`config.mk`:
```
export PLATFORM = ihp-sg13g2
export DESIGN_NAME = config_loader_flat
export DESIGN_NICKNAME = d
export VERILOG_FILES = /design/src/rtl/config_loader_if.sv /design/src/rtl/config_loader.sv /design/src/flat_wrapper.sv
export SDC_FILE = /design/constraint.sdc
export NUM_CORES = 1
export LEC_CHECK = 0
export ABC_CLOCK_PERIOD_IN_PS = 1000
export BUFFER_PORTS_ARGS = -buffer_cell sg13g2_buf_2
export CAP_MARGIN = 30
export CORE_ASPECT_RATIO = 1.75
export CORE_MARGIN = 18
export CORE_UTILIZATION = 40
export CTS_CLUSTER_SIZE = 6
export DETAILED_ROUTE_END_ITERATION = 8
export PLACE_DENSITY = 0.76
export SLEW_MARGIN = 20
export SYNTH_ARGS = -nofsm -noshare
export SYNTH_HDL_FRONTEND = slang
export SYNTH_SLANG_ARGS = --single-unit
```
`constraint.sdc`:
```
create_clock -name clock -period 1 [get_ports clock]
set_clock_uncertainty 0.15 [all_clocks]
set_input_delay 0.1 -clock clock [delete_from_list [all_inputs] [get_ports clock]]
set_output_delay 0.1 -clock clock [all_outputs]
set_load 0.1 [all_outputs]
```
`src/rtl/config_loader_if.sv`:
```
// Stream-in / memory-mapped-write-out bundle for the configuration loader.
// The master side feeds packet words and observes the write bus; the slave
// side is the loader itself.
interface config_loader_if #(
    parameter int ADDR_WIDTH = 10,
    parameter int WORD_WIDTH = 36
);
    logic [WORD_WIDTH-1:0] in_data;
    logic                  in_valid;
    logic                  in_ready;
    logic [ADDR_WIDTH-1:0] config_addr;
    logic [WORD_WIDTH-1:0] config_data;
    logic                  config_write;
    logic                  busy;
    logic                  done;

    modport master (
        output in_data, in_valid,
        input  in_ready, config_addr, config_data, config_write, busy, done
    );

    modport slave (
        input  in_data, in_valid,
        output in_ready, config_addr, config_data, config_write, busy, done
    );
endinterface

```
`src/rtl/config_loader.sv`:
```
// Configuration loader: parses a word stream of packets
// (header = base address, count = N, then N data words) and replays the data
// words as memory-mapped writes at base, base+1, ... with optional idle gaps
// between consecutive writes. The write bus parks on IDLE_ADDR when not writing.
module config_loader #(
    parameter int          ADDR_WIDTH  = 10,
    parameter int          WORD_WIDTH  = 36,
    parameter int          COUNT_WIDTH = 10,
    parameter int unsigned IDLE_ADDR   = 0,
    parameter int          WRITE_GAP   = 0
) (
    input logic           clock,
    input logic           clear,
    config_loader_if.slave bus
);

    typedef enum logic [1:0] {
        HEADER,
        COUNT,
        DATA,
        GAP
    } state_t;

    // The gap counter holds WRITE_GAP-1 down to 0, so it needs just enough bits for that.
    localparam int GAP_W = (WRITE_GAP > 1) ? $clog2(WRITE_GAP) : 1;
    localparam logic [GAP_W-1:0] GAP_RELOAD = GAP_W'((WRITE_GAP > 0) ? (WRITE_GAP - 1) : 0);
    localparam logic [ADDR_WIDTH-1:0] IDLE_ADDR_C = ADDR_WIDTH'(IDLE_ADDR);

    state_t                 state;
    logic [ADDR_WIDTH-1:0]  write_addr;
    logic [COUNT_WIDTH-1:0] remaining;
    logic [GAP_W-1:0]       gap_cnt;

    logic [ADDR_WIDTH-1:0]  addr_q;
    logic [WORD_WIDTH-1:0]  data_q;
    logic                   write_q;
    logic                   busy_q;
    logic                   done_q;

    logic                   ready_c;
    logic                   take;
    logic [COUNT_WIDTH-1:0] count_word;

    // Ready follows the state directly so the loader is receptive on the very
    // first cycle after clear releases; clear itself always blocks transfers.
    assign ready_c    = !clear && (state != GAP);
    assign take       = bus.in_valid && ready_c;
    assign count_word = bus.in_data[COUNT_WIDTH-1:0];

    assign bus.in_ready     = ready_c;
    assign bus.config_addr  = addr_q;
    assign bus.config_data  = data_q;
    assign bus.config_write = write_q;
    assign bus.busy         = busy_q;
    assign bus.done         = done_q;

    // Packet parser and write generator; every output is registered and
    // falls back to the parked idle value on any cycle without a write.
    always_ff @(posedge clock) begin
        if (clear) begin
            state      <= HEADER;
            write_addr <= '0;
            remaining  <= '0;
            gap_cnt    <= '0;
            addr_q     <= IDLE_ADDR_C;
            data_q     <= '0;
            write_q    <= 1'b0;
            busy_q     <= 1'b0;
            done_q     <= 1'b0;
        end else begin
            write_q <= 1'b0;
            addr_q  <= IDLE_ADDR_C;
            data_q  <= '0;
            done_q  <= 1'b0;
            busy_q  <= busy_q && !done_q;

            case (state)
                HEADER: begin
                    if (take) begin
                        write_addr <= bus.in_data[ADDR_WIDTH-1:0];
                        busy_q     <= 1'b1;
                        state      <= COUNT;
                    end
                end
                COUNT: begin
                    if (take) begin
                        remaining <= count_word;
                        if (count_word == '0) begin
                            done_q <= 1'b1;
                            state  <= HEADER;
                        end else begin
                            state <= DATA;
                        end
                    end
                end
                DATA: begin
                    if (take) begin
                        write_q    <= 1'b1;
                        addr_q     <= write_addr;
                        data_q     <= bus.in_data;
                        write_addr <= write_addr + ADDR_WIDTH'(1);
                        remaining  <= remaining - COUNT_WIDTH'(1);
                        if (remaining == COUNT_WIDTH'(1)) begin
                            done_q <= 1'b1;
                            state  <= HEADER;
                        end else if (WRITE_GAP > 0) begin
                            gap_cnt <= GAP_RELOAD;
                            state   <= GAP;
                        end
                    end
                end
                GAP: begin
                    if (gap_cnt == '0) begin
                        state <= DATA;
                    end else begin
                        gap_cnt <= gap_cnt - GAP_W'(1);
                    end
                end
                default: state <= HEADER;
            endcase
        end
    end

endmodule

```
`src/flat_wrapper.sv`:
```
// flat-port wrapper written by rule: the top's interface ports become plain ports
module config_loader_flat 
#(
    parameter int          ADDR_WIDTH  = 10,
    parameter int          WORD_WIDTH  = 36,
    parameter int          COUNT_WIDTH = 10,
    parameter int unsigned IDLE_ADDR   = 0,
    parameter int          WRITE_GAP   = 0
)
  (clock, clear, bus_in_data, bus_in_valid, bus_in_ready, bus_config_addr, bus_config_data, bus_config_write, bus_busy, bus_done);
  config_loader_if #(.ADDR_WIDTH(ADDR_WIDTH), .WORD_WIDTH(WORD_WIDTH)) bus_i ();
  input logic clock;
  input logic clear;
  input wire logic [$bits(bus_i.in_data)-1:0] bus_in_data;
  input wire logic [$bits(bus_i.in_valid)-1:0] bus_in_valid;
  output wire logic [$bits(bus_i.in_ready)-1:0] bus_in_ready;
  output wire logic [$bits(bus_i.config_addr)-1:0] bus_config_addr;
  output wire logic [$bits(bus_i.config_data)-1:0] bus_config_data;
  output wire logic [$bits(bus_i.config_write)-1:0] bus_config_write;
  output wire logic [$bits(bus_i.busy)-1:0] bus_busy;
  output wire logic [$bits(bus_i.done)-1:0] bus_done;
  assign bus_i.in_data = bus_in_data;
  assign bus_i.in_valid = bus_in_valid;
  assign bus_in_ready = bus_i.in_ready;
  assign bus_config_addr = bus_i.config_addr;
  assign bus_config_data = bus_i.config_data;
  assign bus_config_write = bus_i.config_write;
  assign bus_busy = bus_i.busy;
  assign bus_done = bus_i.done;
  config_loader #(.ADDR_WIDTH(ADDR_WIDTH), .WORD_WIDTH(WORD_WIDTH), .COUNT_WIDTH(COUNT_WIDTH), .IDLE_ADDR(IDLE_ADDR), .WRITE_GAP(WRITE_GAP)) u_core (.clock(clock), .clear(clear), .bus(bus_i));
endmodule
```
==> impl_metrics.tcl, run 1 <==
set metrics [dict create \
    number_of_antenna_violations_at_the_first_check_in_global_routing 0 \
    area.growth.synth_to_final_pct 72.8 \
    yosys-top-cells-area "dfrbpq_1 (62%), and2_1 (7.9%), o21ai_1 (3.6%), a21o_1 (2.7%), nand2_1 (2.2%)" \
    result_of_the_run "complete, but fails checks" \
    path_class "register to register" \
    worst-endpoint-arrival_ns 1.14 \
    number_of_global_route_vias_before_repair 3047 \
    worst_skew_pair.late_latency_ns 0.29 \
    worst_hold_path.endpoint "u_core.bus.config_addr[5]$_SDFF_PP0_" \
    post_synth_xor_area_fraction_pct 1.30 \
    placement.io_buffers 88 \
    timing.max_slew.rel_slack_pct 91.0 \
    drt_drc_violations_left 0 \
    cts_sinks 71 \
    yosysMostFrequentCell "dfrbpq_1" \
    timing.critical_path.cells "nor2b_2 -> nand2_2 -> inv_4 -> buf_8 -> a21oi_1 -> o21ai_1" \
    power_density_nw_per_um2 878 \
    number_of_synthesis_warnings 1 \
    drtIter0Drc 230 \
    failing_checks "fanout limit, setup timing" \
    cts_max_path_buffers 2 \
    synth_compound_area_share_pct 9.63 \
    cellLeakagePower_nw 360 \
    ys_ff_latch 71 \
    max_cap_violations 0 \
    critPathMaxStageDelay_ns 0.23 \
    floorplan.io_pins 89 \
    finalCritPeriodShare_pct 114 \
    number_of_unique_standard_cell_types_used_by_synthesis 35 \
    core_area_um2 13800 \
    finalPower_mw 8.48 \
    achievable-frequency_mhz 879 \
    slowest_stage "dfrbpq_2" \
    firstDrtPassIters 4 \
    die-height_um 192 \
    muxShareOfSynthArea_pct 0.649 \
    worstSetupStartpointType "register" \
    drive_gt1_share_pct 29.8 \
    preCtsSetupSlack_ns -0.140 \
    crit_family "simple AND/OR/NAND/NOR gates" \
    worst_r2r_path_depth 6 \
    detailed_place_hpwl_um 9860 \
    clk_root_buffer_cell "buf_8" \
    num_antenna_cells 0 \
    synth_comb_area_leader "simple AND/OR/NAND/NOR gates" \
    synth.top_cells.by_count "dfrbpq_1 (71), and2_1 (49), o21ai_1 (22)" \
    worst-path-buf-inv 2 \
    fanout_violations 1 \
    setup_viol 68 \
    vias 3029 \
    worst_hold_slack_ns 0.0184 \
    clkSlewWorstSetupHoldPaths_ns 0.03 \
    routed_wl_um 14400 \
    critical_path_required_ns 1.00 \
    cts_tree "done" \
    cts_htree_levels 4 \
    worst_hold_path.num_cells 5 \
    vdd_ir_drop_max_mv 4.66 \
    grt-ovfl-total 0 \
    grt_start_max_net_pins 17 \
    design.die.area_um2 24100 \
    synth-seq-area-share_pct 62.2 \
    rows 41 \
    detail_route.wl_per_cell_um 24.1 \
    rsz0062_at_grt "yes" \
    num-nets-final 624 \
    floorplan.initialDensity_pct 40.6 \
    nWellTaps 0 \
    post_synth_top_area_cell "dfrbpq_1" \
    dieWidth_um 125 \
    hold_path_start "clear" \
    timing.final.crit_period_ns 1.14 \
    gpl.final_weighted_congestion 0.485 \
    final_util_pct 70.2 \
    post_synth_and_or_nand_nor_area_fraction_pct 22.7 \
    r2r-start "u_core.state[1]$_SDFFE_PP0P_" \
    drt.antenna.violating_nets 0 \
    post-synth-top-area-fraction_pct 62.2 \
    final-max-slew-violation-count 0 \
    worst_r2r_endpoint "u_core.remaining[1]$_SDFFE_PP0P_" \
    r2r_setup_slack_ns -0.14 \
    setup_slack_ns -0.138 \
    avgViaCountPerCell 5.07 \
    critical_path.max_fanout 5 \
    end_kind "register" \
    post_synthesis_instance_area_um2 5590 \
    synth.avg_cell_area_um2 19.6 \
    worstHoldPathType "primary input to register" \
    fin_setup_tns_ns -5.97 \
    hold_viol 0 \
    synthCells 286 \
    wire_length_of_the_first_global_routing_pass_um 21100 \
    max_slew.worst_pin.slew_ns 0.226 \
    ys_dominant_reg_cell "dfrbpq_1" \
    grt_usage_pct 8.07 \
    tritoncts.num_buffers 17 \
]
[worst reg2reg max path, stage delays in order, from the launching register on]
cell      delay (ns)
dfrbpq_2        0.23
nor2b_2         0.16
nand2_2         0.11
inv_4           0.08
buf_8           0.09
a21oi_1         0.07
o21ai_1         0.11
[report_power, final]
part           switching, mW  total [mW]  internal (mW)
logic                  0.498       0.965          0.467
registers             0.0440        4.04           3.99
clock network           1.00        3.48           2.48
[metal layers]
metal	global-route usage [%]	vias to the layer above	routed length (µm)	part of all wire, %
Metal4	1.04	0	1020	7.1
Metal1	-	1581	-	-
Metal5	0	-	0	0
Metal2	25.0	1326	9180	64
Metal3	8.52	122	4230	29
[layout make-up]
cell class / count / area (µm²)
fillers: 572 / 4100
flip-flops and latches: 71 / 3500
repair buffers: 223 / 2760
multi-input cells: 196 / 2020
clock buffers: 23 / 793
tie cells: 71 / 515
clock inverters: 9 / 49.0
inverters: 5 / 38.1
[how the worst max path moves through the flow]
| stage | startpoint | to | slack (ns) | cells after the start |
|---|---|---|---|---|
| after CTS | u_core.remaining[4]$_SDFFE_PP0P_ | u_core.remaining[9]$_SDFFE_PP0P_ | -0.1 | 5 |
| after floorplan | u_core.write_addr[0]$_SDFFE_PP0P_ | u_core.write_addr[9]$_SDFFE_PP0P_ | -0.01 | 5 |
| after global routing | u_core.state[1]$_SDFFE_PP0P_ | u_core.remaining[1]$_SDFFE_PP0P_ | -0.20 | 6 |
| final | u_core.state[1]$_SDFFE_PP0P_ | u_core.remaining[1]$_SDFFE_PP0P_ | -0.14 | 6 |
| after detailed placement | u_core.state[1]$_SDFFE_PP0P_ | u_core.remaining[5]$_SDFFE_PP0P_ | -0.14 | 5 |
| after global placement | u_core.state[1]$_SDFFE_PP0P_ | u_core.remaining[5]$_SDFFE_PP0P_ | -0.11 | 5 |
[flip-flops by register name, summed over array words and instances, names as in the netlist]
name                     cells
u_core.bus.config_addr      10
u_core.bus.config_write      1
u_core.bus.done              1
u_core.write_addr           10
u_core.bus.busy              1
u_core.remaining            10
u_core.bus.config_data      36
u_core.state                 2
[what timing repair did]
item / in CTS / in global routing
setup endpoints to repair: 66 / 70
setup buffers: 7 / 9
pin swaps: 40 / 28
hold buffers: 41 / 0
hold endpoints to repair: 47 / 0
gates resized for setup: 25 / 35
[layout by cell type, fill, tap and decap left out, types with 4 or more instances in the layout]
cell type and count:
a21o_1 12, a21oi_1 7, a21oi_2 6, a22oi_1 5
and2_1 49, buf_1 64, buf_16 27, buf_2 102
buf_8 10, dfrbpq_1 61, dfrbpq_2 10, dlygate4sd3_1 41
inv_1 12, nand2_1 15, nand2b_1 4, nand3_1 10
nand4_1 9, nor2_1 11, nor2b_2 4, nor3_1 4
nor3_2 5, o21ai_1 22, tiehi 71, xor2_1 4
[stage by stage]
stage	instances	cell area (µm²)
floorplan	356	6180
global placement	511	7550
detailed placement	511	7550
CTS	591	9350
global route	598	9670
finish	598	9670
[kinds of logic after synthesis]
group,count (synthesis)
other cells,1
simple gates,136
xor+xnor,5
compound gates,53
flops,71
mux,2
buf+inv,18
No activity file was read; power rests on OpenSTA's default activity.
==> run 2, diff against run 1 <==
--- a/config.mk
+++ b/config.mk
@@ -10,10 +10,10 @@
 export CAP_MARGIN = 30
 export CORE_ASPECT_RATIO = 1.75
 export CORE_MARGIN = 18
-export CORE_UTILIZATION = 40
+export CORE_UTILIZATION = 45
 export CTS_CLUSTER_SIZE = 6
 export DETAILED_ROUTE_END_ITERATION = 8
-export PLACE_DENSITY = 0.76
+export PLACE_DENSITY = 0.83
 export SLEW_MARGIN = 20
 export SYNTH_ARGS = -nofsm -noshare
 export SYNTH_HDL_FRONTEND = slang
==> impl_metrics.tcl, run 2 (same netlist as run 1, synthesis figures left out) <==
set metrics [dict create \
    result_of_the_run "complete, but fails checks" \
    failing_checks "fanout limit, setup timing" \
    avgViaCountPerCell 5.68 \
    worst_r2r_endpoint "u_core.remaining[4]$_SDFFE_PP0P_" \
    grt_start_max_net_pins 17 \
    cts_htree_levels 4 \
    cts_max_path_buffers 2 \
    post_dp_cell_area_um2 7490 \
    final-max-slew-violation-count 0 \
    timing.final.crit_period_ns 1.12 \
    worst_r2r_path_depth 6 \
    slowest_stage "or4_1" \
    worstSetupStartpointType "register" \
    critical_path_required_ns 1.00 \
    path_class "register to register" \
    rows 38 \
    routed_wl_um 16900 \
    finish.instance_area_um2 9460 \
    worst_hold_path.num_cells 5 \
    vias 3328 \
    nWellTaps 0 \
    finalCritPeriodShare_pct 112 \
    drt_drc_violations_left 0 \
    r2r-start "u_core.remaining[3]$_SDFFE_PP0P_" \
    floorplan.io_pins 89 \
    cellLeakagePower_nw 266 \
    cts_sinks 71 \
    grt-ovfl-total 0 \
    num_antenna_cells 0 \
    gpl.final_weighted_congestion 0.467 \
    wire_length_of_the_first_global_routing_pass_um 22700 \
    die-height_um 183 \
    largest_reg_flops 36 \
    vdd_ir_drop_max_mv 8.71 \
    drt.antenna.violating_nets 0 \
    design.die.area_um2 22100 \
    timing.critical_path.cells "buf_2 -> or4_1 -> buf_1 -> nor3_2 -> a21oi_2 -> o21ai_1" \
    clk_root_buffer_cell "buf_8" \
    tritoncts.num_buffers 17 \
    firstDrtPassIters 4 \
    number_of_antenna_violations_at_the_first_check_in_global_routing 0 \
    max_cap_violations 0 \
    setup_viol 69 \
    cts_tree "done" \
    setup_slack_ns -0.118 \
    r2r_setup_slack_ns -0.12 \
    dieWidth_um 120 \
    num-nets-final 612 \
    detailed_place_hpwl_um 9950 \
    hold_path_start "bus_in_data[8]" \
    layout_commonest_cell "buf_2" \
    worst-endpoint-arrival_ns 1.12 \
    fin_setup_tns_ns -5.68 \
    clkSlewWorstSetupHoldPaths_ns 0.03 \
    number_of_global_route_vias_before_repair 3036 \
    end_kind "register" \
    core_area_um2 12100 \
    max_slew.worst_pin.slew_ns 0.240 \
    hold_viol 0 \
    fanout_violations 1 \
    timing.max_slew.rel_slack_pct 90.4 \
    drive_gt1_share_pct 30.2 \
    critPathMaxStageDelay_ns 0.23 \
    power_density_nw_per_um2 905 \
    placement.io_buffers 88 \
    floorplan.initialDensity_pct 46.4 \
    rsz0062_at_grt "yes" \
    drtIter0Drc 286 \
    critical_path.max_fanout 3 \
    worst_hold_path.endpoint "u_core.bus.done$_SDFF_PP0_" \
    worst_skew_pair.late_latency_ns 0.29 \
    area.growth.synth_to_final_pct 69.1 \
    worstHoldPathType "primary input to register" \
    detail_route.wl_per_cell_um 28.8 \
    achievable-frequency_mhz 894 \
    worst_hold_slack_ns 0.00459 \
    grt_usage_pct 9.69 \
    final_cell_mix "buf_2 (93), tiehi (71), dfrbpq_1 (61), buf_1 (59), and2_1 (48)" \
]
[run 2: changes by cell type in the layout (fill, tap and decap cells not counted), moves of 5 or more]
cell,before,now
buf_2,102,93
buf_8,10,18
buf_16,27,20
buf_1,64,59
[run 2: worst max path at each step]
stage                                      startpoint                                 to  slack, ns
floorplan           u_core.write_addr[0]$_SDFFE_PP0P_  u_core.write_addr[9]$_SDFFE_PP0P_      -0.01
global placement         u_core.state[1]$_SDFFE_PP0P_   u_core.remaining[9]$_SDFFE_PP0P_       -0.1
detailed placement       u_core.state[0]$_SDFFE_PP0P_   u_core.remaining[9]$_SDFFE_PP0P_      -0.11
CTS                                    bus_in_data[7]       u_core.state[1]$_SDFFE_PP0P_       -0.1
global route         u_core.remaining[3]$_SDFFE_PP0P_   u_core.remaining[4]$_SDFFE_PP0P_      -0.19
finish               u_core.remaining[3]$_SDFFE_PP0P_   u_core.remaining[4]$_SDFFE_PP0P_      -0.12
[run 2: timing repair]
item | CTS | global route
setup endpoints to repair | 63 | 71
gates resized for setup | 29 | 21
setup buffers | 11 | 4
pin swaps | 38 | 16
hold buffers | 39 | 1
endpoints found under the hold margin | 45 | 1
[run 2: layout make-up]
type                       instances  area (µm²)
sequential                        71        3500
clock buffer                      23         793
fill                             427        2610
multi-input combinational        196        2050
tie                               71         515
inverter                           5        32.7
clock inverter                     9        49.0
timing repair buffer             211        2520
[run 2: routing by layer]
| layer | part of all wire, % | vias up | wire (µm) | GRT usage [%] |
|---|---|---|---|---|
| Metal3 | 29 | 237 | 4950 | 10.1 |
| Metal4 | 11 | 0 | 1920 | 1.04 |
| Metal1 | - | 1568 | - | - |
| Metal2 | 59 | 1523 | 10000 | 29.8 |
| Metal5 | 0 | - | 0 | 0 |
[run 2: worst max-delay path, delay by kind of cell (launching register included)]
kind,cells,cell delay [ns]
compound gates,2,0.15
flops,1,0.19
simple gates,2,0.32
buf+inv,2,0.17
[run 2: report_power, final]
part	total [mW]	internal [mW]	switching, mW
clock network	3.54	2.48	1.06
logic	0.970	0.441	0.529
registers	4.04	3.99	0.0518
total	8.56	6.92	1.64
[run 2: metrics by stage]
stage	std cells	total power, mW	worst slack, ns	utilization [%]
after floorplan	356	4.50	-0.0128	-
after global placement	500	4.75	-0.0969	62.1
after detailed placement	500	4.78	-0.107	62.1
after CTS	582	8.44	-0.0981	77.0
after global routing	586	8.79	-0.186	78.4
final	586	8.56	-0.118	78.4
==> run 3, diff against run 2 <==
==> constraint.sdc (replaced) <==
create_clock -name clock -period 1 [get_ports clock]
set_clock_uncertainty 0.15 [all_clocks]
set_input_delay 0.1 -clock clock [delete_from_list [all_inputs] [get_ports clock]]
set_output_delay 0.1 -clock clock [all_outputs]
set_load 0.005 [all_outputs]
==> impl_metrics.tcl, run 3 (same netlist as run 1, synthesis figures left out) <==
set metrics [dict create \
    preCtsSetupSlack_ns -0.106 \
    cellLeakagePower_nw 262 \
    number_of_global_route_vias_before_repair 3259 \
    drtIter0Drc 366 \
    wire_length_of_the_first_global_routing_pass_um 25200 \
    drt.antenna.violating_nets 0 \
    metal3_length_um 6030 \
    cts_max_path_buffers 2 \
    clkPwrFrac_pct 42.2 \
    number_of_antenna_violations_at_the_first_check_in_global_routing 0 \
    drt-metal2-wl_um 10900 \
    r2r_setup_slack_ns -0.19 \
    end_kind "register" \
    result_of_the_run "complete, but fails checks" \
    layout_commonest_cell "buf_2" \
    rows 38 \
    final_cell_mix "buf_2 (98), tiehi (71), buf_1 (61), dfrbpq_1 (61), and2_1 (48)" \
    area.growth.synth_to_final_pct 74.3 \
    final_cells 596 \
    worst_r2r_path_depth 6 \
    design.die.area_um2 22100 \
    critical_path_required_ns 1.00 \
    worstHoldPathType "primary input to register" \
    firstDrtPassIters 5 \
    achievable-frequency_mhz 840 \
    detailed_place_hpwl_um 9890 \
    max_cap_violations 0 \
    metal4_routed_length_um 2800 \
    critPathMaxStageDelay_ns 0.19 \
    cts_sinks 71 \
    num-nets-final 622 \
    worst-endpoint-arrival_ns 1.19 \
    floorplan.io_pins 89 \
    hold_path_start "bus_in_valid" \
    p_int_mw 6.95 \
    num-fill-cells 388 \
    power_density_nw_per_um2 880 \
    failing_checks "fanout limit, setup timing" \
    finalCritPeriodShare_pct 119 \
    grt_usage_pct 10.8 \
    detail_route.wl_per_cell_um 33.2 \
    dieWidth_um 120 \
    worst_r2r_endpoint "u_core.write_addr[1]$_SDFFE_PP0P_" \
    worstSetupStartpointType "register" \
    timing.final.crit_period_ns 1.19 \
    timing.critical_path.to "u_core.write_addr[1]$_SDFFE_PP0P_" \
    drive_gt1_share_pct 32.4 \
    p_switching_mw 1.64 \
    setup_slack_ns -0.190 \
    nWellTaps 0 \
    grt_start_max_net_pins 17 \
    floorplan.initialDensity_pct 46.4 \
    slowest_stage "dfrbpq_2" \
    clk_root_buffer_cell "buf_8" \
    grt-ovfl-total 0 \
    final-max-slew-violation-count 0 \
    fanout_violations 1 \
    worst_skew_pair.late_latency_ns 0.30 \
    clkSlewWorstSetupHoldPaths_ns 0.03 \
    critical_path.max_fanout 5 \
    vdd_ir_drop_max_mv 6.54 \
    num_antenna_cells 0 \
    die-height_um 183 \
    globalRoute.busiestLayer "Metal2" \
    drt_drc_violations_left 0 \
    place_inst 508 \
    cts_htree_levels 4 \
    setup_viol 70 \
    path_class "register to register" \
    avgViaCountPerCell 6.17 \
    grt.metal3_usage_pct 11.2 \
    globalRoutemetal4Util_pct 1.15 \
    post_cts_hold_buffer_count 38 \
    hold_viol 0 \
    setup.worst_path.start "u_core.write_addr[1]$_SDFFE_PP0P_" \
    tritoncts.num_buffers 17 \
    max_slew.worst_pin.slew_ns 0.186 \
    timing.critical_path.cells "buf_1 -> buf_2 -> and2_2 -> nand3b_1 -> o21ai_1 -> a221oi_1" \
    vias 3675 \
    routed_wl_um 19800 \
    core_area_um2 12100 \
    cts_tree "done" \
    gpl.final_weighted_congestion 0.466 \
    share_comb_of_total_power_pct 10.7 \
    grt_util_metal2_pct 33.2 \
    timing.max_slew.rel_slack_pct 92.6 \
    r2r-start "u_core.write_addr[1]$_SDFFE_PP0P_" \
    swShare_pct 19.1 \
    placement.io_buffers 88 \
    rsz0062_at_grt "yes" \
    seqPwrFrac_pct 47.1 \
    largest_reg_flops 36 \
]
-- run 3: worst min path at each step --
stage,end,cells past startpoint
after floorplan,u_core.bus.config_data[0]$_SDFF_PP0_,1
after global placement,u_core.bus.config_data[17]$_SDFF_PP0_,2
after detailed placement,u_core.bus.config_data[29]$_SDFF_PP0_,2
after CTS,u_core.bus.done$_SDFF_PP0_,5
after global routing,u_core.bus.busy$_SDFF_PP0_,4
final,u_core.bus.busy$_SDFF_PP0_,4
-- run 3: power by group through the flow --
stage / Combinational (mW) / Sequential (mW) / Clock [mW]
floorplan: 0.316 / 4.06 / 0
global placement: 0.572 / 4.06 / 0
detailed placement: 0.590 / 4.06 / 0
CTS: 0.790 / 4.03 / 3.53
global route: 0.981 / 4.05 / 3.76
finish: 0.921 / 4.04 / 3.62
-- run 3: layout make-up --
class	instances	area [µm²]	area share (%)
Clock inverter	9	49.0	0.502
Clock buffer	23	793	8.13
Inverter	5	56.2	0.577
Tie cell	71	515	5.28
Timing Repair Buffer	221	2760	28.3
Multi-Input combinational cell	196	2080	21.3
Sequential cell	71	3500	35.9
-- run 3: per-stage QoR --
stage | TNS, ns | hold WS (ns) | area, µm² | power, mW | util, %
CTS | -4.24 | -0.0214 | 9480 | 8.36 | 78.5
global placement | -2.89 | 0.0995 | 7480 | 4.63 | 62.0
global route | -8.81 | -0.00236 | 9750 | 8.79 | 80.8
floorplan | -0.0383 | 0.0365 | 6160 | 4.38 | -
finish | -7.23 | 0.00454 | 9750 | 8.59 | 80.8
detailed placement | -3.25 | 0.101 | 7480 | 4.65 | 62.0
-- run 3: metal layers --
metal | vias to the layer above | part of all wire (%)
Metal1 | 1594 | -
Metal2 | 1757 | 55
Metal3 | 318 | 30
Metal4 | 6 | 14
Metal5 | - | 0.061
-- run 3: timing repair --
| action | 4_1_cts | 5_1_grt |
|---|---|---|
| pin swaps | 49 | 18 |
| setup buffers | 13 | 7 |
| resized for setup | 51 | 30 |
| endpoints found under the hold margin | 49 | 1 |
| setup endpoints to repair | 63 | 71 |
-- run 3: critical path, delay by kind of cell, from the launching register on --
kind / cells / cell delay [ns]
and+or+nand+nor: 2 / 0.28
AOI/OAI and AO/OA: 2 / 0.26
DFF: 1 / 0.19
buffers and inverters: 2 / 0.18
